The PDK used here is IHP SG13G2 with a modified .lib file: the timing, capacitance and power values were changed, while the .lef, .gds and wire RC files are unchanged. All results below are for the modified .lib, and differ from what the original PDK gives.

==> src/rtl/fetch_decode.sv <==
`default_nettype none
// ============================================================================
// Module      : fetch_decode
// Description : Program counter, instruction register and instruction decoder
//               for the 16-bit multicycle CPU. Presents the fetch address,
//               captures the fetched word, classifies it for the control FSM
//               and resolves the next PC (sequential / branch / jump / JAL).
// Ports       : clk, rst (async, active-high)
//               ctrl_pc_en, ctrl_ir_en  - FSM strobes for PC advance / IR load
//               mem_rdata               - instruction memory read data
//               reg_target              - Rsrc read data (jump target)
//               flags                   - {C,L,F,Z,N}
//               pc, pc_plus1, ir        - fetch state
//               inst_type, inst_update_flags, inst_update_regfile,
//               link_sel, use_imm, imm, rdest, rsrc - decode outputs
// Revision    : 1.0 - initial release
// ============================================================================
module fetch_decode #(
    parameter int                 ADDR_W   = 16,
    parameter logic [ADDR_W-1:0]  RESET_PC = '0
) (
    input  logic              clk,
    input  logic              rst,
    input  logic              ctrl_pc_en,
    input  logic              ctrl_ir_en,
    input  logic [15:0]       mem_rdata,
    input  logic [15:0]       reg_target,
    input  logic [4:0]        flags,
    output logic [ADDR_W-1:0] pc,
    output logic [15:0]       pc_plus1,
    output logic [15:0]       ir,
    output logic [1:0]        inst_type,
    output logic              inst_update_flags,
    output logic              inst_update_regfile,
    output logic              link_sel,
    output logic              use_imm,
    output logic [15:0]       imm,
    output logic [3:0]        rdest,
    output logic [3:0]        rsrc
);

    localparam logic [1:0] c_TYPE_ALU  = 2'd0;
    localparam logic [1:0] c_TYPE_LOAD = 2'd1;
    localparam logic [1:0] c_TYPE_STOR = 2'd2;
    localparam logic [1:0] c_TYPE_ILL  = 2'd3;

    // ALU operation codes shared by the register form (in ext) and the
    // immediate form (in op).
    function automatic logic f_is_alu(input logic [3:0] code);
        case (code)
            4'b0001, 4'b0010, 4'b0011, 4'b0101, 4'b0110,
            4'b0111, 4'b1001, 4'b1010, 4'b1011, 4'b1101: f_is_alu = 1'b1;
            default:                                       f_is_alu = 1'b0;
        endcase
    endfunction

    // Arithmetic ops (ADD/ADDU/ADDC/SUB/SUBC/CMP) update flags.
    function automatic logic f_alu_flags(input logic [3:0] code);
        case (code)
            4'b0101, 4'b0110, 4'b0111,
            4'b1001, 4'b1010, 4'b1011: f_alu_flags = 1'b1;
            default:                   f_alu_flags = 1'b0;
        endcase
    endfunction

    logic [ADDR_W-1:0] r_pc;
    logic [15:0]       r_ir;

    logic [15:0]       w_dw;
    logic [3:0]        w_op;
    logic [3:0]        w_ext;

    logic              w_c, w_l, w_f, w_z, w_n;
    logic              w_cond_true;
    logic              w_is_bcond;
    logic              w_is_jal;
    logic              w_is_jcond;
    logic [15:0]       w_br_off;
    logic [ADDR_W-1:0] w_pc_inc;
    logic [ADDR_W-1:0] w_pc_br;
    logic [ADDR_W-1:0] w_pc_next;

    // ------------------------------------------------------------------
    // PC and IR registers
    // ------------------------------------------------------------------
    always_ff @(posedge clk or posedge rst) begin
        if (rst) begin
            r_pc <= RESET_PC;
            r_ir <= 16'h0000;
        end else begin
            if (ctrl_pc_en) begin
                r_pc <= w_pc_next;
            end
            if (ctrl_ir_en) begin
                r_ir <= mem_rdata;
            end
        end
    end

    assign pc       = r_pc;
    assign ir       = r_ir;
    assign w_pc_inc = r_pc + ADDR_W'(1);
    assign pc_plus1 = 16'(w_pc_inc);

    // ------------------------------------------------------------------
    // Next-PC resolution (always from the held IR, never the bypass word)
    // ------------------------------------------------------------------
    assign {w_c, w_l, w_f, w_z, w_n} = flags;

    always_comb begin
        case (r_ir[11:8])
            4'b0000: w_cond_true = w_z;
            4'b0001: w_cond_true = ~w_z;
            4'b0010: w_cond_true = w_c;
            4'b0011: w_cond_true = ~w_c;
            4'b0100: w_cond_true = w_l;
            4'b0101: w_cond_true = ~w_l;
            4'b0110: w_cond_true = w_n;
            4'b0111: w_cond_true = ~w_n;
            4'b1000: w_cond_true = w_f;
            4'b1001: w_cond_true = ~w_f;
            4'b1010: w_cond_true = ~w_l & ~w_z;
            4'b1011: w_cond_true = w_l | w_z;
            4'b1100: w_cond_true = ~w_n & ~w_z;
            4'b1101: w_cond_true = w_n | w_z;
            4'b1110: w_cond_true = 1'b1;
            default: w_cond_true = 1'b0;
        endcase
    end

    assign w_is_bcond = (r_ir[15:12] == 4'b1100);
    assign w_is_jal   = (r_ir[15:12] == 4'b0100) && (r_ir[7:4] == 4'b1000);
    assign w_is_jcond = (r_ir[15:12] == 4'b0100) && (r_ir[7:4] == 4'b1100);

    // Branch displacement is relative to the branch's own address; the
    // truncation to ADDR_W makes the add wrap modulo 2^ADDR_W.
    assign w_br_off = {{8{r_ir[7]}}, r_ir[7:0]};
    assign w_pc_br  = r_pc + w_br_off[ADDR_W-1:0];

    always_comb begin
        w_pc_next = w_pc_inc;
        if (w_is_bcond && w_cond_true) begin
            w_pc_next = w_pc_br;
        end else if (w_is_jal || (w_is_jcond && w_cond_true)) begin
            w_pc_next = reg_target[ADDR_W-1:0];
        end
    end

    // ------------------------------------------------------------------
    // Decoder. The decode word bypasses the IR while it is being loaded so
    // the FSM sees the new instruction in the same cycle it is captured.
    // ------------------------------------------------------------------
    assign w_dw  = ctrl_ir_en ? mem_rdata : r_ir;
    assign w_op  = w_dw[15:12];
    assign w_ext = w_dw[7:4];
    assign rdest = w_dw[11:8];
    assign rsrc  = w_dw[3:0];

    always_comb begin
        inst_type           = c_TYPE_ILL;
        inst_update_flags   = 1'b0;
        inst_update_regfile = 1'b0;
        link_sel            = 1'b0;
        use_imm             = 1'b0;
        imm                 = {{8{w_dw[7]}}, w_dw[7:0]};
        case (w_op)
            4'b0000: begin
                if (f_is_alu(w_ext)) begin
                    inst_type           = c_TYPE_ALU;
                    inst_update_flags   = f_alu_flags(w_ext);
                    inst_update_regfile = (w_ext != 4'b1011);
                end
            end
            4'b0100: begin
                case (w_ext)
                    4'b0000: begin
                        inst_type           = c_TYPE_LOAD;
                        inst_update_regfile = 1'b1;
                    end
                    4'b0100: inst_type = c_TYPE_STOR;
                    4'b1000: begin
                        inst_type           = c_TYPE_ALU;
                        inst_update_regfile = 1'b1;
                        link_sel            = 1'b1;
                    end
                    4'b1100: inst_type = c_TYPE_ALU;
                    default: inst_type = c_TYPE_ILL;
                endcase
            end
            4'b1000: begin
                if (w_ext == 4'b0100) begin
                    inst_type           = c_TYPE_ALU;
                    inst_update_regfile = 1'b1;
                end else if (w_ext[3:1] == 3'b000) begin
                    inst_type           = c_TYPE_ALU;
                    inst_update_regfile = 1'b1;
                    use_imm             = 1'b1;
                    imm                 = {{12{w_dw[3]}}, w_dw[3:0]};
                end
            end
            4'b1100: inst_type = c_TYPE_ALU;
            4'b1111: begin
                inst_type           = c_TYPE_ALU;
                inst_update_regfile = 1'b1;
                use_imm             = 1'b1;
                imm                 = {w_dw[7:0], 8'h00};
            end
            default: begin
                // Immediate ALU forms; logical ops take a zero-extended imm.
                if (f_is_alu(w_op)) begin
                    inst_type           = c_TYPE_ALU;
                    inst_update_flags   = f_alu_flags(w_op);
                    inst_update_regfile = (w_op != 4'b1011);
                    use_imm             = 1'b1;
                    if (w_op == 4'b0001 || w_op == 4'b0010 || w_op == 4'b0011) begin
                        imm = {8'h00, w_dw[7:0]};
                    end
                end
            end
        endcase
    end

endmodule
`default_nettype wire

==> config.mk <==
export PLATFORM = ihp-sg13g2
export DESIGN_NAME = fetch_decode
export DESIGN_NICKNAME = d
export VERILOG_FILES = /design/src/rtl/fetch_decode.sv
export SDC_FILE = /design/constraint.sdc
export NUM_CORES = 1
export LEC_CHECK = 0
export ABC_AREA = 1
export BUFFER_PORTS_ARGS = -buffer_cell sg13g2_buf_2
export CAP_MARGIN = 40
export CORE_UTILIZATION = 35
export DETAILED_ROUTE_END_ITERATION = 6
export GPL_TIMING_DRIVEN = 1
export LIB_FILES = /design/modified/sg13g2_stdcell_typ_1p20V_25C.lib
export SYNTH_ARGS = -nofsm -noshare
export SYNTH_HDL_FRONTEND = slang
export SYNTH_SLANG_ARGS = --single-unit
==> constraint.sdc <==
create_clock -name clk -period 2.4 [get_ports clk]
set_clock_uncertainty 0.1 [all_clocks]
set_input_delay 0.72 -clock clk [delete_from_list [all_inputs] [get_ports clk]]
set_output_delay 0.72 -clock clk [all_outputs]
set_load 0.03 [all_outputs]
==> ihp-sg13g2_excerpts/config.mk <==
# Some lines of ihp-sg13g2/config.mk
# The design's config.mk overrides what is set with ?=.
export DONT_USE_CELLS += \
sg13g2_lgcp_1 \
sg13g2_sighold \
sg13g2_slgcp_1 \
sg13g2_dfrbp_2
export MIN_ROUTING_LAYER    ?= Metal2
export MAX_ROUTING_LAYER    ?= Metal5
==> ihp-sg13g2_excerpts/tech.lef <==
# Some lines of ihp-sg13g2/lef/sg13g2_tech.lef
LAYER Metal2
  TYPE ROUTING ;
  DIRECTION VERTICAL ;
  PITCH 0.48 ;
  WIDTH 0.20 ;
END Metal2
LAYER Metal3
  TYPE ROUTING ;
  DIRECTION HORIZONTAL ;
  PITCH 0.42 ;
  WIDTH 0.20 ;
END Metal3
LAYER Metal4
  TYPE ROUTING ;
  DIRECTION VERTICAL ;
  PITCH 0.48 ;
  WIDTH 0.20 ;
END Metal4
LAYER Metal5
  TYPE ROUTING ;
  DIRECTION HORIZONTAL ;
  PITCH 0.42 ;
  WIDTH 0.20 ;
END Metal5
# Some lines of ihp-sg13g2/lef/sg13g2_stdcell.lef
SITE CoreSite
  CLASS CORE ;
  SIZE 0.48 BY 3.78 ;
END CoreSite
==> ihp-sg13g2_excerpts/setRC.tcl <==
# Some lines of ihp-sg13g2/setRC.tcl
# Resistance in kohm and capacitance in pF, per um of wire. Final timing uses extracted values instead.
set_layer_rc -layer Metal2 -resistance 2.53519E-03 -capacitance 1.69121E-04
set_layer_rc -layer Metal3 -resistance 1.54329E-03 -capacitance 1.82832E-04
set_layer_rc -layer Metal4 -resistance 6.31424E-04 -capacitance 1.66454E-04
set_layer_rc -layer Metal5 -resistance 6.84051E-04 -capacitance 8.57431E-05
set_wire_rc -signal -resistance 2.07259E-03 -capacitance 1.73072E-04
set_wire_rc -clock -resistance 2.48603E-03 -capacitance 1.44812E-04
==> ihp-sg13g2_excerpts/modified/cells.lib <==
/* Modified .lib (not the original IHP SG13G2 values) */
/* An excerpt, not the whole library; the values are the modified ones that the flow read. It holds,
   for a selection of cell families, the type with the most total area after synthesis (run 1). Some
   cells of the worst setup path after synthesis (run 1) are included. Some of that path's arcs have
   their delay table, with only the index points near the path's slews and loads. Where several
   tables fit an arc's edges, the slowest sets its delay; tables that set no delay on this path are
   left out. Further tables are examples, with their first few index points only. Everything else is
   left out. */
/* /design/modified/sg13g2_stdcell_typ_1p20V_25C.lib (modified) */
library (sg13g2_stdcell_typ_1p20V_25C) {
  delay_model : table_lookup;
  capacitive_load_unit (1,pf);
  leakage_power_unit : "1pW";
  time_unit : "1ns";
  voltage_unit : "1V";
  input_threshold_pct_fall : 50;
  input_threshold_pct_rise : 50;
  nom_voltage : 1.2;
  output_threshold_pct_fall : 50;
  output_threshold_pct_rise : 50;
  slew_lower_threshold_pct_fall : 20;
  slew_lower_threshold_pct_rise : 20;
  slew_upper_threshold_pct_fall : 80;
  slew_upper_threshold_pct_rise : 80;
  power_lut_template (POWER_7x7ds1) {
    variable_1 : input_transition_time;
    variable_2 : total_output_net_capacitance;
  }
  lu_table_template (TIMING_DELAY_7x7ds1) {
    variable_1 : input_net_transition;
    variable_2 : total_output_net_capacitance;
  }
  power_lut_template (passive_POWER_7x1ds1) {
    variable_1 : input_transition_time;
  }
  cell (sg13g2_a21oi_1) {
    area : 9.072;
    cell_leakage_power : 151.11;
    pin (Y) {
      direction : "output";
      function : "!((A1*A2)+B1)";
      max_capacitance : 0.3;
      timing () {
        related_pin : "B1";
        timing_sense : negative_unate;
        timing_type : combinational;
        when : "(A1 * !A2)";
        cell_rise (TIMING_DELAY_7x7ds1) {
          index_1 ("0.0186, 0.0966");
          index_2 ("0.001, 0.0234, 0.039");
          values ( \
            "0.0283212, 0.113844, 0.171814", \
            "0.0457435, 0.136396, 0.194525" \
          );
        }
      }
      internal_power () {
        related_pin : "B1";
        rise_power (POWER_7x7ds1) {
          index_1 ("0.0186, 0.0966");
          index_2 ("0.001, 0.0234, 0.039");
          values ( \
            "0.00176382, 0.00211574, 0.00208328", \
            "0.00171707, 0.00192001, 0.00195778" \
          );
        }
      }
    }
    pin (A1) {
      direction : "input";
      capacitance : 0.00259197;
    }
    pin (A2) {
      direction : "input";
      capacitance : 0.00262256;
    }
    pin (B1) {
      direction : "input";
      capacitance : 0.00247533;
    }
  }
  cell (sg13g2_buf_1) {
    area : 7.2576;
    cell_leakage_power : 153.341;
    pin (X) {
      direction : "output";
      function : "A";
      max_capacitance : 0.3;
      timing () {
        related_pin : "A";
        timing_sense : positive_unate;
        timing_type : combinational;
        cell_fall (TIMING_DELAY_7x7ds1) {
          index_1 ("0.0186, 0.0966");
          index_2 ("0.001, 0.0234, 0.039");
          values ( \
            "0.062711, 0.12839, 0.169901", \
            "0.101723, 0.169142, 0.210731" \
          );
        }
      }
    }
    pin (A) {
      direction : "input";
      capacitance : 0.00160701;
    }
  }
  cell (sg13g2_dfrbpq_1) {
    area : 48.9888;
    cell_leakage_power : 1225.24;
    pin (Q) {
      direction : "output";
      function : "IQ";
      max_capacitance : 0.3;
      timing () {
        related_pin : "CLK";
        timing_sense : non_unate;
        timing_type : rising_edge;
        cell_rise (TIMING_DELAY_7x7ds1) {
          index_1 ("0.0186, 0.0966");
          index_2 ("0.001, 0.0234");
          values ( \
            "0.135991, 0.192754", \
            "0.168678, 0.225941" \
          );
        }
      }
    }
    pin (CLK) {
      direction : "input";
      capacitance : 0.00218805;
      internal_power () {
        rise_power (passive_POWER_7x1ds1) {
          index_1 ("0.0186, 0.0966, 0.174");
          values ( \
            "0.0160179, 0.0154577, 0.015496" \
          );
        }
      }
    }
    pin (D) {
      direction : "input";
      capacitance : 0.0011215;
    }
    pin (RESET_B) {
      direction : "input";
      capacitance : 0.00401846;
    }
    ff (IQ,IQN) {
      clear : "RESET_B'";
      clocked_on : "CLK";
      next_state : "D";
    }
  }
  cell (sg13g2_inv_1) {
    area : 5.4432;
    cell_leakage_power : 148.058;
    pin (Y) {
      direction : "output";
      function : "!(A)";
      max_capacitance : 0.3;
      timing () {
        related_pin : "A";
        timing_sense : negative_unate;
        timing_type : combinational;
        cell_rise (TIMING_DELAY_7x7ds1) {
          index_1 ("0.0186, 0.0966");
          index_2 ("0.001, 0.0234, 0.039");
          values ( \
            "0.0199478, 0.08235, 0.124293", \
            "0.0386384, 0.123558, 0.167172" \
          );
        }
      }
    }
    pin (A) {
      direction : "input";
      capacitance : 0.00189252;
    }
  }
  cell (sg13g2_mux2_1) {
    area : 18.144;
    cell_leakage_power : 354.728;
    pin (X) {
      direction : "output";
      function : "(!S*A0)+(S*A1)";
      max_capacitance : 0.3;
      timing () {
        related_pin : "A0";
        timing_sense : positive_unate;
        timing_type : combinational;
        cell_rise (TIMING_DELAY_7x7ds1) {
          index_1 ("0.0186, 0.0966, 0.174");
          index_2 ("0.001, 0.0234, 0.039");
          values ( \
            "0.087094, 0.164946, 0.213881", \
            "0.126244, 0.204463, 0.253504", \
            "0.152886, 0.232089, 0.281288" \
          );
        }
      }
    }
    pin (A0) {
      direction : "input";
      capacitance : 0.0020298;
    }
    pin (A1) {
      direction : "input";
      capacitance : 0.00210577;
    }
    pin (S) {
      direction : "input";
      capacitance : 0.00368673;
    }
  }
  cell (sg13g2_nand2_1) {
    area : 7.2576;
    cell_leakage_power : 137.305;
    pin (Y) {
      direction : "output";
      function : "!(A*B)";
      max_capacitance : 0.3;
    }
    pin (A) {
      direction : "input";
      capacitance : 0.00225103;
    }
    pin (B) {
      direction : "input";
      capacitance : 0.00232293;
    }
  }
  cell (sg13g2_nand2_2) {
    area : 10.8864;
    pin (Y) {
      direction : "output";
      function : "!(A*B)";
      max_capacitance : 0.6;
      timing () {
        related_pin : "A";
        timing_sense : negative_unate;
        timing_type : combinational;
        cell_fall (TIMING_DELAY_7x7ds1) {
          index_1 ("0.0966, 0.174, 0.3294");
          index_2 ("0.001, 0.0468");
          values ( \
            "0.0389314, 0.135908", \
            "0.0483675, 0.164674", \
            "0.0610684, 0.209934" \
          );
        }
      }
    }
    pin (A) {
      direction : "input";
      capacitance : 0.00436146;
    }
    pin (B) {
      direction : "input";
      capacitance : 0.00445624;
    }
  }
  cell (sg13g2_nor2_1) {
    area : 7.2576;
    cell_leakage_power : 161.701;
    pin (Y) {
      direction : "output";
      function : "!(A+B)";
      max_capacitance : 0.3;
      timing () {
        related_pin : "B";
        timing_sense : negative_unate;
        timing_type : combinational;
        cell_fall (TIMING_DELAY_7x7ds1) {
          index_1 ("0.0186, 0.0966");
          index_2 ("0.001, 0.0234");
          values ( \
            "0.0142602, 0.0479314", \
            "0.0280777, 0.0778577" \
          );
        }
      }
      internal_power () {
        related_pin : "B";
        rise_power (POWER_7x7ds1) {
          index_1 ("0.0186, 0.0966");
          index_2 ("0.001, 0.0234");
          values ( \
            "0.00206115, 0.00244667", \
            "0.00198418, 0.00221294" \
          );
        }
      }
    }
    pin (A) {
      direction : "input";
      capacitance : 0.00264539;
    }
    pin (B) {
      direction : "input";
      capacitance : 0.00253958;
    }
  }
  cell (sg13g2_o21ai_1) {
    area : 9.072;
    cell_leakage_power : 271.01;
    pin (Y) {
      direction : "output";
      function : "!((A1+A2)*B1)";
      max_capacitance : 0.3;
      timing () {
        related_pin : "B1";
        timing_sense : negative_unate;
        timing_type : combinational;
        when : "(!A1 * A2)";
        cell_rise (TIMING_DELAY_7x7ds1) {
          index_1 ("0.0186, 0.0966");
          index_2 ("0.0234, 0.039");
          values ( \
            "0.0913994, 0.137413", \
            "0.129585, 0.176599" \
          );
        }
      }
    }
    pin (A1) {
      direction : "input";
      capacitance : 0.0023938;
    }
    pin (A2) {
      direction : "input";
      capacitance : 0.00237183;
    }
    pin (B1) {
      direction : "input";
      capacitance : 0.00227884;
    }
  }
  cell (sg13g2_xor2_1) {
    area : 14.5152;
    cell_leakage_power : 417.686;
    pin (X) {
      direction : "output";
      function : "(A^B)";
      max_capacitance : 0.3;
      timing () {
        related_pin : "A";
        timing_sense : non_unate;
        timing_type : combinational;
        cell_rise (TIMING_DELAY_7x7ds1) {
          index_1 ("0.0186, 0.0966, 0.174");
          index_2 ("0.001, 0.0234, 0.039");
          values ( \
            "0.0540281, 0.175414, 0.25855", \
            "0.0803524, 0.205866, 0.289273", \
            "0.096462, 0.2315, 0.315605" \
          );
        }
      }
    }
    pin (A) {
      direction : "input";
      capacitance : 0.00568782;
    }
    pin (B) {
      direction : "input";
      capacitance : 0.00508425;
    }
  }
}
(results with the modified .lib)
After elaboration in Yosys (flattened, before gate mapping) --
Memory sizes are Yosys's and may differ from the RTL's. Cells that the tools add are included.
Storage, ports and cells: bits in registers 32, memory bits (read-only) 32, bits of input ports 41, output and inout bits 78, word-level logic and storage cells 109, memories kept 2
Operators by class: add/sub/neg operators 2, equal/unequal tests 42, mux-type cells 33, bitwise operators 9, reductions and logical operators 19
Memory list:
- (name not given) | words 16, bits a word 1, rd ports 1, clocked after Yosys merged registers in 0, write ports 0, line 50 | case (code)
- (name not given) | words 16, bits a word 1, rd ports 1, clocked after Yosys merged registers in 0, write ports 0, line 50
Operators by type and width (count):
- 2-to-1 mux 16 bit | 7
- == test 4 bit (second input constant) | 21
- == test 4 x 3 -> 1 bit (second input constant) | 13
- case mux 16 bit (3 select lines) | 1
- adder 16 x 1 -> 16 bit (second input constant) | 1
- adder 16 bit | 1
- == test 4 x 2 -> 1 bit (second input constant) | 4
- 2-to-1 mux 1 bit | 15
- case mux 1 bit (15 select lines) | 1
- logical NOT 4 bit | 3
- OR reduction 6 bit | 2
- == test 4 x 1 -> 1 bit (second input constant) | 2
- 2-to-1 mux 2 bit | 4
- != test 4 bit (second input constant) | 2
- case mux 2 bit (4 select lines) | 1
- case mux 2 bit (3 select lines) | 1
- OR reduction 2 bit | 3
- inverter 1 bit | 5
- case mux 1 bit (5 select lines) | 1
- OR reduction 5 bit | 1
- logical AND 1 bit | 4
- OR reduction 4 bit | 1
- logical NOT 3 bit | 1
- logical OR 1 bit | 3
- 5 further kinds | 7

Logic depth before layout (Yosys ltp) --
Gate-level depths: netlist (run 1).
depth after elaboration 7, gate-level depth with buffers 22

Worst setup path after synthesis (run 1) --
Ideal clock, no wire load.
kind input to output, from input port ctrl_ir_en, to output port imm[10], arrival 1.752 ns, data required time 1.580 ns, path slack -0.172 ns, cell stages on the path 11, buffers on the path 3, cells stage by stage buf_4 -> buf_4 -> nor2_1 -> a21oi_1 -> nor2_1 -> nand2_1 -> nor2_1 -> buf_1 -> o21ai_1 -> nand2_2 -> o21ai_1
On the way: longest elaborated chain between the ends 7, elaborated cells on any way between the ends 21, classes of those cells eq/ne: 8; mux: 7; reduce/logical: 5; memory: 1
Ends and longest elaborated chain:
- start: declaration | line 25 | input logic ctrl_ir_en,
- 2-to-1 mux 16 bit * | line 153 | assign w_dw = ctrl_ir_en ? mem_rdata : r_ir;
- parallel branches: the longest is 5 deep, another holds memory (16 x 1 bit)
- case mux 16 bit (3 select lines) * | line 166 | case (w_op)
- end: declaration | line 37 | output logic [15:0] imm,
Mark *: on every way between the ends. The select of a mux whose other input is x is not followed.

Final worst setup path (run 1) --
from input port ctrl_ir_en, to output port imm[7]
On the way: longest elaborated chain between the ends 5, elaborated cells on any way between the ends 16, classes of those cells eq/ne: 5; mux: 7; reduce/logical: 3; memory: 1
Ends and longest elaborated chain:
- 2-to-1 mux 16 bit * | line 153
- via w_dw[7] | line 69 | logic [15:0] w_dw;
- logical NOT 3 bit | line 194 | end else if (w_ext[3:1] == 3'b000) begin
- 2-to-1 mux 16 bit | line 194
- 2-to-1 mux 16 bit | line 191 | if (w_ext == 4'b0100) begin
- case mux 16 bit (3 select lines) * | line 166
Mark *: on every way through the listed nets, which the timed path passes. The rest lies on a longest branch. The select of a mux whose other input is x is not followed.

Use of the excerpt's cells after synthesis (run 1) --
Cells by type:
- dfrbpq_1 | count 32, total area 1567.6 um2
- nor2_1 | count 104, total area 754.8 um2
- a21oi_1 | count 52, total area 471.7 um2
- inv_1 | count 83, total area 451.8 um2
- o21ai_1 | count 43, total area 390.1 um2
- nand2_1 | count 27, total area 196.0 um2
- xor2_1 | count 8, total area 116.1 um2
- buf_1 | count 13, total area 94.3 um2
- mux2_1 | count 4, total area 72.6 um2
- nand2_2 | count 5, total area 54.4 um2
- types not in the excerpt (21) | count 110, total area 1226.2 um2
- all cells | count 481, total area 5395.7 um2

Worst setup path after synthesis (run 1), arc by arc --
Ideal clock, no wire load.
Launch: kind input to output, arrival at the input port 0.7200 ns
Arcs:
- buf_4 | timing arc A->X, transitions rise->rise, input transition 0.0000 ns, load capacitance 0.0131 pF, cell delay 0.0842 ns, output arrival 0.8042 ns
- buf_4 | timing arc A->X, transitions rise->rise, input transition 0.0356 ns, load capacitance 0.0285 pF, cell delay 0.1220 ns, output arrival 0.9262 ns
- nor2_1 | timing arc A->Y, transitions rise->fall, input transition 0.0546 ns, load capacitance 0.0024 pF, cell delay 0.0267 ns, output arrival 0.9530 ns
- a21oi_1 | timing arc B1->Y, transitions fall->rise, input transition 0.0167 ns, load capacitance 0.0072 pF, cell delay 0.0514 ns, output arrival 1.0044 ns
- nor2_1 | timing arc A->Y, transitions rise->fall, input transition 0.0560 ns, load capacitance 0.0049 pF, cell delay 0.0314 ns, output arrival 1.0358 ns
- nand2_1 | timing arc A->Y, transitions fall->rise, input transition 0.0215 ns, load capacitance 0.0070 pF, cell delay 0.0326 ns, output arrival 1.0684 ns
- nor2_1 | timing arc B->Y, transitions rise->fall, input transition 0.0344 ns, load capacitance 0.0016 pF, cell delay 0.0180 ns, output arrival 1.0864 ns
- buf_1 | timing arc A->X, transitions fall->fall, input transition 0.0169 ns, load capacitance 0.0209 pF, cell delay 0.1201 ns, output arrival 1.2066 ns
- o21ai_1 | timing arc A2->Y, transitions fall->rise, input transition 0.0862 ns, load capacitance 0.0344 pF, cell delay 0.2846 ns, output arrival 1.4912 ns
- nand2_2 | timing arc A->Y, transitions rise->fall, input transition 0.3229 ns, load capacitance 0.0177 pF, cell delay 0.1144 ns, output arrival 1.6056 ns
- o21ai_1 | timing arc B1->Y, transitions fall->rise, input transition 0.0894 ns, load capacitance 0.0300 pF, cell delay 0.1459 ns, output arrival 1.7515 ns
At the end point: arrival 1.7515 ns, data required time 1.5800 ns, path slack -0.1715 ns

(results with the modified .lib)
==> flow_summary.ini, run 1 <==
[power_and_ir_drop]
ir_drop_mv = 6.89
p_int_w = 0.00198
power_frac_seq_pct = 45.0
leakagePower_nw = 737
powerDensity_nw_per_um2 = 428
swShare_pct = 34.5
combPwrFrac_pct = 46.8
pwr-share-clk_pct = 8.2
p_sw_w = 0.00105

[floorplanning]
coreArea_um2 = 15000
die_height_um = 159
boundaryPins = 119
n_tap_cell = 0
die_w_um = 159
initial_core_util_pct = 36.0
rows = 32
die_area_um2 = 25300

[clocking]
tritoncts = built
cts.sinks = 32
cts.clk_slew.worst_paths_ns = 0.04
cts_buffers = 9
hold_buffers = 0
ctsLongestPathBuffers = 2
insertion_delay_ns = 0.26
root_buffer = buf_4
h-tree-depth = 3

[critical_path]
critical_path_class = primary input to output pin
r2r-start = ir[7]
cp_slowest_stage_delay_ns = 0.11
end_kind = output pin
crit_arrival_ns = 1.50
path_cells = buf_16 > buf_2 > a21oi_2 > inv_1 > nor3_2 > nand3_1 > o21ai_1 > buf_1 > buf_1 > buf_8
crit_required_ns = 1.58
crit_fanout = 8
start_kind = primary input
crit_start = ctrl_ir_en
worst_path_most_repeated_cell = buf_1
cp_slowest_cell = buf_1

[timing]
finalSetupViolations = 0
setup_slack_ns = 0.0847
drv_fanout = 0
grt_setup_unrepaired = yes
max-slew-margin-rel_pct = 90.5
hold_viol_final = 0
slew_violations = 0
finalSetupTns_ns = 0
fmax_mhz = 432
fin_crit_sh_pct = 96.5
finalCriticalPeriod_ns = 2.32
worstMarginPinSlew_ns = 0.239

[logic_synthesis]
ys_seq_area_share_pct = 29.1
synth.distinct_cells = 31
avgSynthCellArea_um2 = 11.2
syn_area_um2 = 5400
syn_inst = 481
synthesis.nets = 522
yosysWarnings = 1
ys_ff_latch = 32

[layout]
drive_gt1_share_pct = 28.4
num_antenna_cells = 0
stdcell_count = 651
final_util_pct = 47.3
nets = 694
synthToLayoutAreaGrowth_pct = 31.3

[global_route]
grt_overflow = 0
grt_max_degree = 9
grt_usage_pct = 7.50
grt_pass1_wl_um = 22200
first_global_vias = 3533
antenna_found_initial = 0

[placement]
numPortBuffers = 118
gp_congestion = 0.553
dp.cells = 631
dp_hpwl_um = 12200
place_ws_ns = -0.0314

[outcome]
status = completed

[route]
post_drt_wl_per_cell_um = 22.3
post-route-drc-count = 0
vias_per_cell = 5.47
drtIter0Drc = 177
dr.pass1.iters = 4
wirelength_um = 14500
num_vias = 3562
drtAntennaViolNets = 0

[job]
drv_cap = 0

[min_path]
hold_path.class = register to register
hold_start = pc[2]
==> what timing repair did <==
item	4_1_cts	5_1_grt
setup buffers	0	11
resized for setup	12	32
endpoints found under the setup margin	14	22
pin swaps	0	4
==> stage by stage <==
step | hold WS, ns | total power, W | instance area [µm²]
floorplan | 0.233 | 0.00233 | 5540
global placement | 0.173 | 0.00270 | 6630
detailed placement | 0.181 | 0.00273 | 6630
CTS | 0.191 | 0.00300 | 6840
global route | 0.193 | 0.00322 | 7080
finish | 0.179 | 0.00303 | 7080
==> power groups by stage <==
stage	clock network [W]	registers [W]	logic (W)
after detailed placement	0	0.00137	0.00136
after floorplan	0	0.00145	0.000872
final	0.000249	0.00136	0.00142
after CTS	0.000257	0.00136	0.00138
after global routing	0.000282	0.00138	0.00156
after global placement	0	0.00136	0.00134
==> registers in the layout (all words and copies together), names as in the netlist <==
signal,count
ir,16
pc,16
==> cells in the final DEF, fill, tap and decap left out, drive strengths merged, types with 8 or more instances in the layout <==
cell    instances
nor3           24
o21ai          43
nand2b          9
dfrbpq         32
a21oi          55
buf           198
inv            89
nor2          111
xor2            8
a22oi           9
nor2b          14
nand2          32
==> final cells by class <==
class                   instances  area, µm²
inverters                      89        521
flip-flops and latches         32       1570
repair buffers                189       1790
multi-input cells             332       3070
fillers                       996       7900
clock buffers                   9        131
==> cell usage after synthesis, drive strengths merged <==
cell type | n | area share, %
a21o | 2 | 0.47
nor2b | 14 | 2.5
a221oi | 5 | 1.3
nand4 | 1 | 0.20
nor2 | 111 | 15
dfrbpq | 32 | 29
mux2 | 4 | 1.3
nor3 | 24 | 4.4
a21oi | 55 | 9.6
o21ai | 43 | 7.2
nand3b | 1 | 0.24
a22oi | 9 | 1.8
buf | 28 | 5.7
xnor2 | 4 | 1.1
nor4 | 5 | 1.2
inv | 89 | 9.3
nand2b | 9 | 1.5
xor2 | 8 | 2.2
nand3 | 5 | 0.84
nand2 | 32 | 4.6
==> layer usage <==
metal,wire (µm),vias up,global-route usage (%)
Metal4,480,0,0.160
Metal1,-,1890,-
Metal3,6180,77,11.5
Metal2,7830,1595,19.3
Metal5,0,-,0
==> final timing paths <==
check | endpoint | slack, ns | cells past startpoint
setup / recovery | imm[7] | 0.08 | 10
hold / removal | pc[2] | 0.18 | 2
setup reg to reg | pc[15] | 0.81 | 16
hold reg to reg | pc[2] | 0.18 | 2
max in group asynchronous | ir[15] | 1.09 | 4
min in group asynchronous | pc[2] | 0.68 | 2
==> logic make-up (layout without fill, tap and decap cells) <==
group                     Yosys count  in the layout  share of synthesized area [%]
and+or+nand+nor                   202            202                           31.0
muxes                               4              4                           1.35
xor gates and xnor gates           12             12                           3.23
DFF                                32             32                           29.1
buffers and inverters             117            287                           15.0
AOI/OAI and AO/OA                 114            114                           20.4
==> worst max-delay path, delay by kind of cell <==
| family | cells | cell delay [ns] |
|---|---|---|
| buf+inv | 6 | 0.52 |
| simple gates | 2 | 0.15 |
| compound gates | 2 | 0.11 |
Power figures use the tool's default switching activity.
==> inputs of run 2 (changes only) <==
--- a/config.mk
+++ b/config.mk
@@ -10,7 +10,7 @@
 export CAP_MARGIN = 40
 export CORE_UTILIZATION = 35
 export DETAILED_ROUTE_END_ITERATION = 6
-export GPL_TIMING_DRIVEN = 1
+export GPL_TIMING_DRIVEN = 0
 export LIB_FILES = /design/modified/sg13g2_stdcell_typ_1p20V_25C.lib
 export SYNTH_ARGS = -nofsm -noshare
 export SYNTH_HDL_FRONTEND = slang
(results with the modified .lib)
==> flow_summary.ini, run 2 (synthesis results as in run 1) <==
[placement]
numPortBuffers = 116
dp.cells = 615
place_ws_ns = -0.486
dp_hpwl_um = 12700
gp_congestion = 0.553

[timing]
finalCriticalPeriod_ns = 2.39
hold_viol_final = 0
slew_violations = 0
finalSetupViolations = 0
fmax_mhz = 419
setup_slack_ns = 0.0113
worstMarginPinSlew_ns = 0.288
drv_fanout = 0
max-slew-margin-rel_pct = 88.5
fin_crit_sh_pct = 99.5
grt_setup_unrepaired = yes

[layout]
stdcell_count = 642
final_cell_mix = buf_2 (105), nor2_1 (99), inv_1 (71)
nets = 685
synthToLayoutAreaGrowth_pct = 37.5
drive_gt1_share_pct = 32.6
num_antenna_cells = 0
layout_commonest_cell = buf_2

[floorplanning]
rows = 32
coreArea_um2 = 15000
die_area_um2 = 25300
n_tap_cell = 0
die_height_um = 159
die_w_um = 159
boundaryPins = 119
initial_core_util_pct = 36.0

[critical_path]
end_kind = output pin
start_kind = primary input
cp_slowest_stage_delay_ns = 0.13
crit_required_ns = 1.58
critical_path_class = primary input to output pin
r2r_cells = 15
r2r-start = ir[9]
rr_endpoint = pc[8]
regToRegSetupSlack_ns = 0.65
crit_fanout = 8
cp_slowest_cell = buf_8
crit_arrival_ns = 1.57
worst_path_most_repeated_cell = buf_8
path_cells = buf_16 > buf_16 > nor2_1 > a21oi_2 > nor2_2 > nand2_2 > nor2_1 > buf_8 > buf_8 > inv_4 > o21ai_1 > buf_8

[route]
drtIter0Drc = 200
num_vias = 3587
drtAntennaViolNets = 0
wirelength_um = 15500
vias_per_cell = 5.59
dr.pass1.iters = 4
post-route-drc-count = 0
post_drt_wl_per_cell_um = 24.2

[clocking]
hold_buffers = 0
root_buffer = buf_4
h-tree-depth = 3
cts.sinks = 32
cts.clk_slew.worst_paths_ns = 0.05
ctsLongestPathBuffers = 2
insertion_delay_ns = 0.26
tritoncts = built
cts_buffers = 9

[global_route]
gr-max-usage-layer = Metal2
first_global_vias = 3496
grt_usage_pct = 8.03
use_metal2_pct = 20.9
grt_util_metal3_pct = 12.2
grt_pass1_wl_um = 23300
grt_overflow = 0
antenna_found_initial = 0
grt_max_degree = 9
metal4_usage_pct = 0.107

[outcome]
status = completed

[min_path]
hold_path.class = register to register
holdPathEnd = pc[2]
hold_start = pc[2]
hold_path_depth = 2

[job]
drv_cap = 0

[power_and_ir_drop]
powerDensity_nw_per_um2 = 424
leakagePower_nw = 725
ir_drop_mv = 11.7
run 2: changes by cell type in the layout (fill, tap and decap cells not counted), sizes merged:
| cell | before | now |
|---|---|---|
| buf | 198 | 189 |
run 2: routing by layer:
metal   part of all wire [%]  wire length (µm)  up-vias
Metal1                     -                 -     1877
Metal3                    42              6540      109
Metal4                   4.6               721        0
Metal2                    53              8260     1601
Metal5                     0                 0        -
run 2: how the worst max path moves through the flow:
| stage | cells past startpoint | start | endpoint |
|---|---|---|---|
| 2_1_floorplan | 10 | ctrl_ir_en | imm[10] |
| 3_3_place_gp | 11 | ctrl_ir_en | imm[15] |
| 3_5_place_dp | 15 | ctrl_ir_en | inst_type[1] |
| 4_1_cts | 19 | pc[0] | pc_plus1[15] |
| 5_1_grt | 12 | ctrl_ir_en | imm[14] |
| 6_report | 12 | ctrl_ir_en | imm[12] |
run 2: final cells by class:
type	count	area (µm²)
flip-flops and latches	32	1570
inverters	89	535
fillers	978	7560
multi-input cells	332	3120
repair buffers	158	1730
clock buffers	9	131
plain buffers	22	319
run 2: power by group:
| part | internal, W | switching (W) |
|---|---|---|
| registers | 0.00127 | 0.0000683 |
| logic | 0.000645 | 0.000894 |
| clock network | 0.000143 | 0.000122 |
| total | 0.00206 | 0.00108 |
run 2: critical path: cells and delay by family:
family,cells,cell delay [ns]
buf+inv,6,0.51
compound gates,2,0.15
simple gates,4,0.18
run 2: stage by stage:
stage / total power (W) / hold slack [ns] / util [%] / TNS [ns] / instance area, µm²
3_5_place_dp: 0.00278 / 0.187 / 44.9 / -10.59 / 6720
2_1_floorplan: 0.00233 / 0.233 / - / -0.294 / 5540
3_3_place_gp: 0.00275 / 0.170 / 44.0 / -0.483 / 6590
4_1_cts: 0.00308 / 0.198 / 47.6 / 0 / 7140
5_1_grt: 0.00332 / 0.207 / 49.5 / -0.499 / 7420
6_report: 0.00314 / 0.184 / 49.5 / 0 / 7420
run 2: repair_timing:
item,in CTS,in global routing
endpoints found under the hold margin,0,0
endpoints found under the setup margin,30,22
pin swaps,5,18
setup buffers,7,17
resized for setup,45,38
==> inputs of run 3 (changes only) <==
--- a/config.mk
+++ b/config.mk
@@ -9,9 +9,11 @@
 export BUFFER_PORTS_ARGS = -buffer_cell sg13g2_buf_2
 export CAP_MARGIN = 40
 export CORE_UTILIZATION = 35
+export CTS_BUF_LIST = sg13g2_buf_8
 export DETAILED_ROUTE_END_ITERATION = 6
 export GPL_TIMING_DRIVEN = 0
 export LIB_FILES = /design/modified/sg13g2_stdcell_typ_1p20V_25C.lib
+export RECOVER_POWER = 50
 export SYNTH_ARGS = -nofsm -noshare
 export SYNTH_HDL_FRONTEND = slang
 export SYNTH_SLANG_ARGS = --single-unit
(results with the modified .lib)
==> flow_summary.ini, run 3 (synthesis results as in run 1) <==
[floorplanning]
rows = 32
die_height_um = 159
die_w_um = 159
boundaryPins = 119
die_area_um2 = 25300
coreArea_um2 = 15000
n_tap_cell = 0
initial_core_util_pct = 36.0

[clocking]
insertion_delay_ns = 0.19
h-tree-depth = 3
root_buffer = buf_8
cts.clk_slew.worst_paths_ns = 0.03
ctsLongestPathBuffers = 2
cts_buffers = 9
cts.sinks = 32
tritoncts = built

[critical_path]
critical_path_class = primary input to output pin
cp_slowest_stage_delay_ns = 0.13
worst_path_most_repeated_cell = buf_8
r2r_cells = 15
crit_arrival_ns = 1.57
crit_family = buffers and inverters
regToRegSetupSlack_ns = 0.63
end_kind = output pin
cp_num_buf_inv = 6
rr_endpoint = pc[11]
cp_slowest_cell = buf_8
path_cells = buf_16 > buf_16 > nor2_1 > a21oi_2 > nor2_2 > nand2_2 > nor2_1 > buf_8 > buf_8 > inv_4 > o21ai_1 > buf_8
crit_fanout = 8
crit_required_ns = 1.58
r2r-start = ir[9]
start_kind = primary input

[route]
post_drt_wl_per_cell_um = 24.4
drtIter0Drc = 226
post-route-drc-count = 0
wl_metal2_um = 8570
wirelength_um = 15500
dr.pass1.iters = 4
drtAntennaViolNets = 0
metal3_length_um = 6550
wl_metal4_um = 368
vias_per_cell = 5.64
routed.top_layer = Metal4
num_vias = 3580

[timing]
fin_crit_sh_pct = 99.5
slew_violations = 0
worstMarginPinSlew_ns = 0.304
finalCriticalPeriod_ns = 2.39
max-slew-margin-rel_pct = 87.9
finalSetupViolations = 0
grt_setup_unrepaired = yes
fmax_mhz = 419
drv_fanout = 0
hold_viol_final = 0
whs_ns = 0.191
finalSetupTns_ns = 0

[placement]
place_area_um2 = 6720
dp.cells = 615
numPortBuffers = 116
gp_congestion = 0.553
dp_hpwl_um = 12700

[layout]
stdcell_count = 635
drive_gt1_share_pct = 32.4
synthToLayoutAreaGrowth_pct = 37.9
nets = 678
final_cell_mix = buf_2 (105), nor2_1 (99), inv_1 (73)
num_antenna_cells = 0
layout_commonest_cell = buf_2
final_area_um2 = 7440

[min_path]
holdPathEnd = pc[3]
hold_path_depth = 2
hold_start = pc[3]
hold_path.class = register to register

[global_route]
grt_max_degree = 9
antenna_found_initial = 0
grt_usage_pct = 8.03
grt_pass1_wl_um = 23300
grt_overflow = 0
first_global_vias = 3487

[power_and_ir_drop]
powerDensity_nw_per_um2 = 443
leakagePower_nw = 726
ir_drop_mv = 12.6

[job]
drv_cap = 0

[outcome]
status = completed
run 3: cell types whose count changed in the layout (fill, tap and decap cells not counted), sizes merged:
cell  before  now
buf      189  182
run 3: final cells by class:
class                           count  area (µm²)
Timing Repair Buffer              151        1680
Clock buffer                        9         212
Buffer                             22         319
Sequential cell                    32        1570
Inverter                           89         532
Fill cell                         972        7540
Multi-Input combinational cell    332        3120
run 3: how the worst max path moves through the flow:
stage | slack, ns | depth (start not counted) | start | end
after floorplan | -0.04 | 10 | ctrl_ir_en | imm[10]
after global placement | -0.06 | 11 | ctrl_ir_en | imm[15]
after detailed placement | -0.49 | 15 | ctrl_ir_en | inst_type[1]
after CTS | 0.02 | 14 | ctrl_ir_en | inst_type[1]
after global routing | -0.07 | 12 | ctrl_ir_en | imm[14]
final | 0.01 | 12 | ctrl_ir_en | imm[12]
run 3: repair_timing:
action / 4_1_cts / 5_1_grt
pin swaps: 5 / 17
endpoints found under the setup margin: 30 / 20
setup buffers: 7 / 10
hold buffers: 0 / 0
gates resized for setup: 45 / 37
run 3: where the power goes:
part	total (W)	switching [W]	internal [W]
clock network	0.000429	0.000141	0.000288
logic	0.00153	0.000890	0.000636
registers	0.00135	0.0000733	0.00127
total	0.00330	0.00110	0.00220
run 3: per-stage QoR:
stage | total power [W] | util [%] | setup WS [ns]
floorplan | 0.00233 | - | -0.0368
global placement | 0.00275 | 44.0 | -0.0595
detailed placement | 0.00278 | 44.9 | -0.486
CTS | 0.00325 | 48.2 | 0.0234
global route | 0.00347 | 49.7 | -0.0715
finish | 0.00330 | 49.7 | 0.0115
run 3: worst reg2reg max path, stage delays in order, from the launching register on:
cell and delay, ns:
dfrbpq_1 0.16, inv_1 0.09, nand2_1 0.06, o21ai_1 0.05, a21oi_1 0.05, a221oi_1 0.13
nor2_1 0.05, nor3_1 0.05, buf_2 0.10, buf_1 0.21, inv_2 0.13, buf_2 0.14
buf_1 0.18, nor2_1 0.07, a221oi_1 0.05, a21oi_1 0.04
run 3: layer usage:
layer,global-route usage (%),vias up
Metal1,-,1864
Metal3,12.1,79
Metal2,21.0,1637
Metal5,0,-
Metal4,0,0
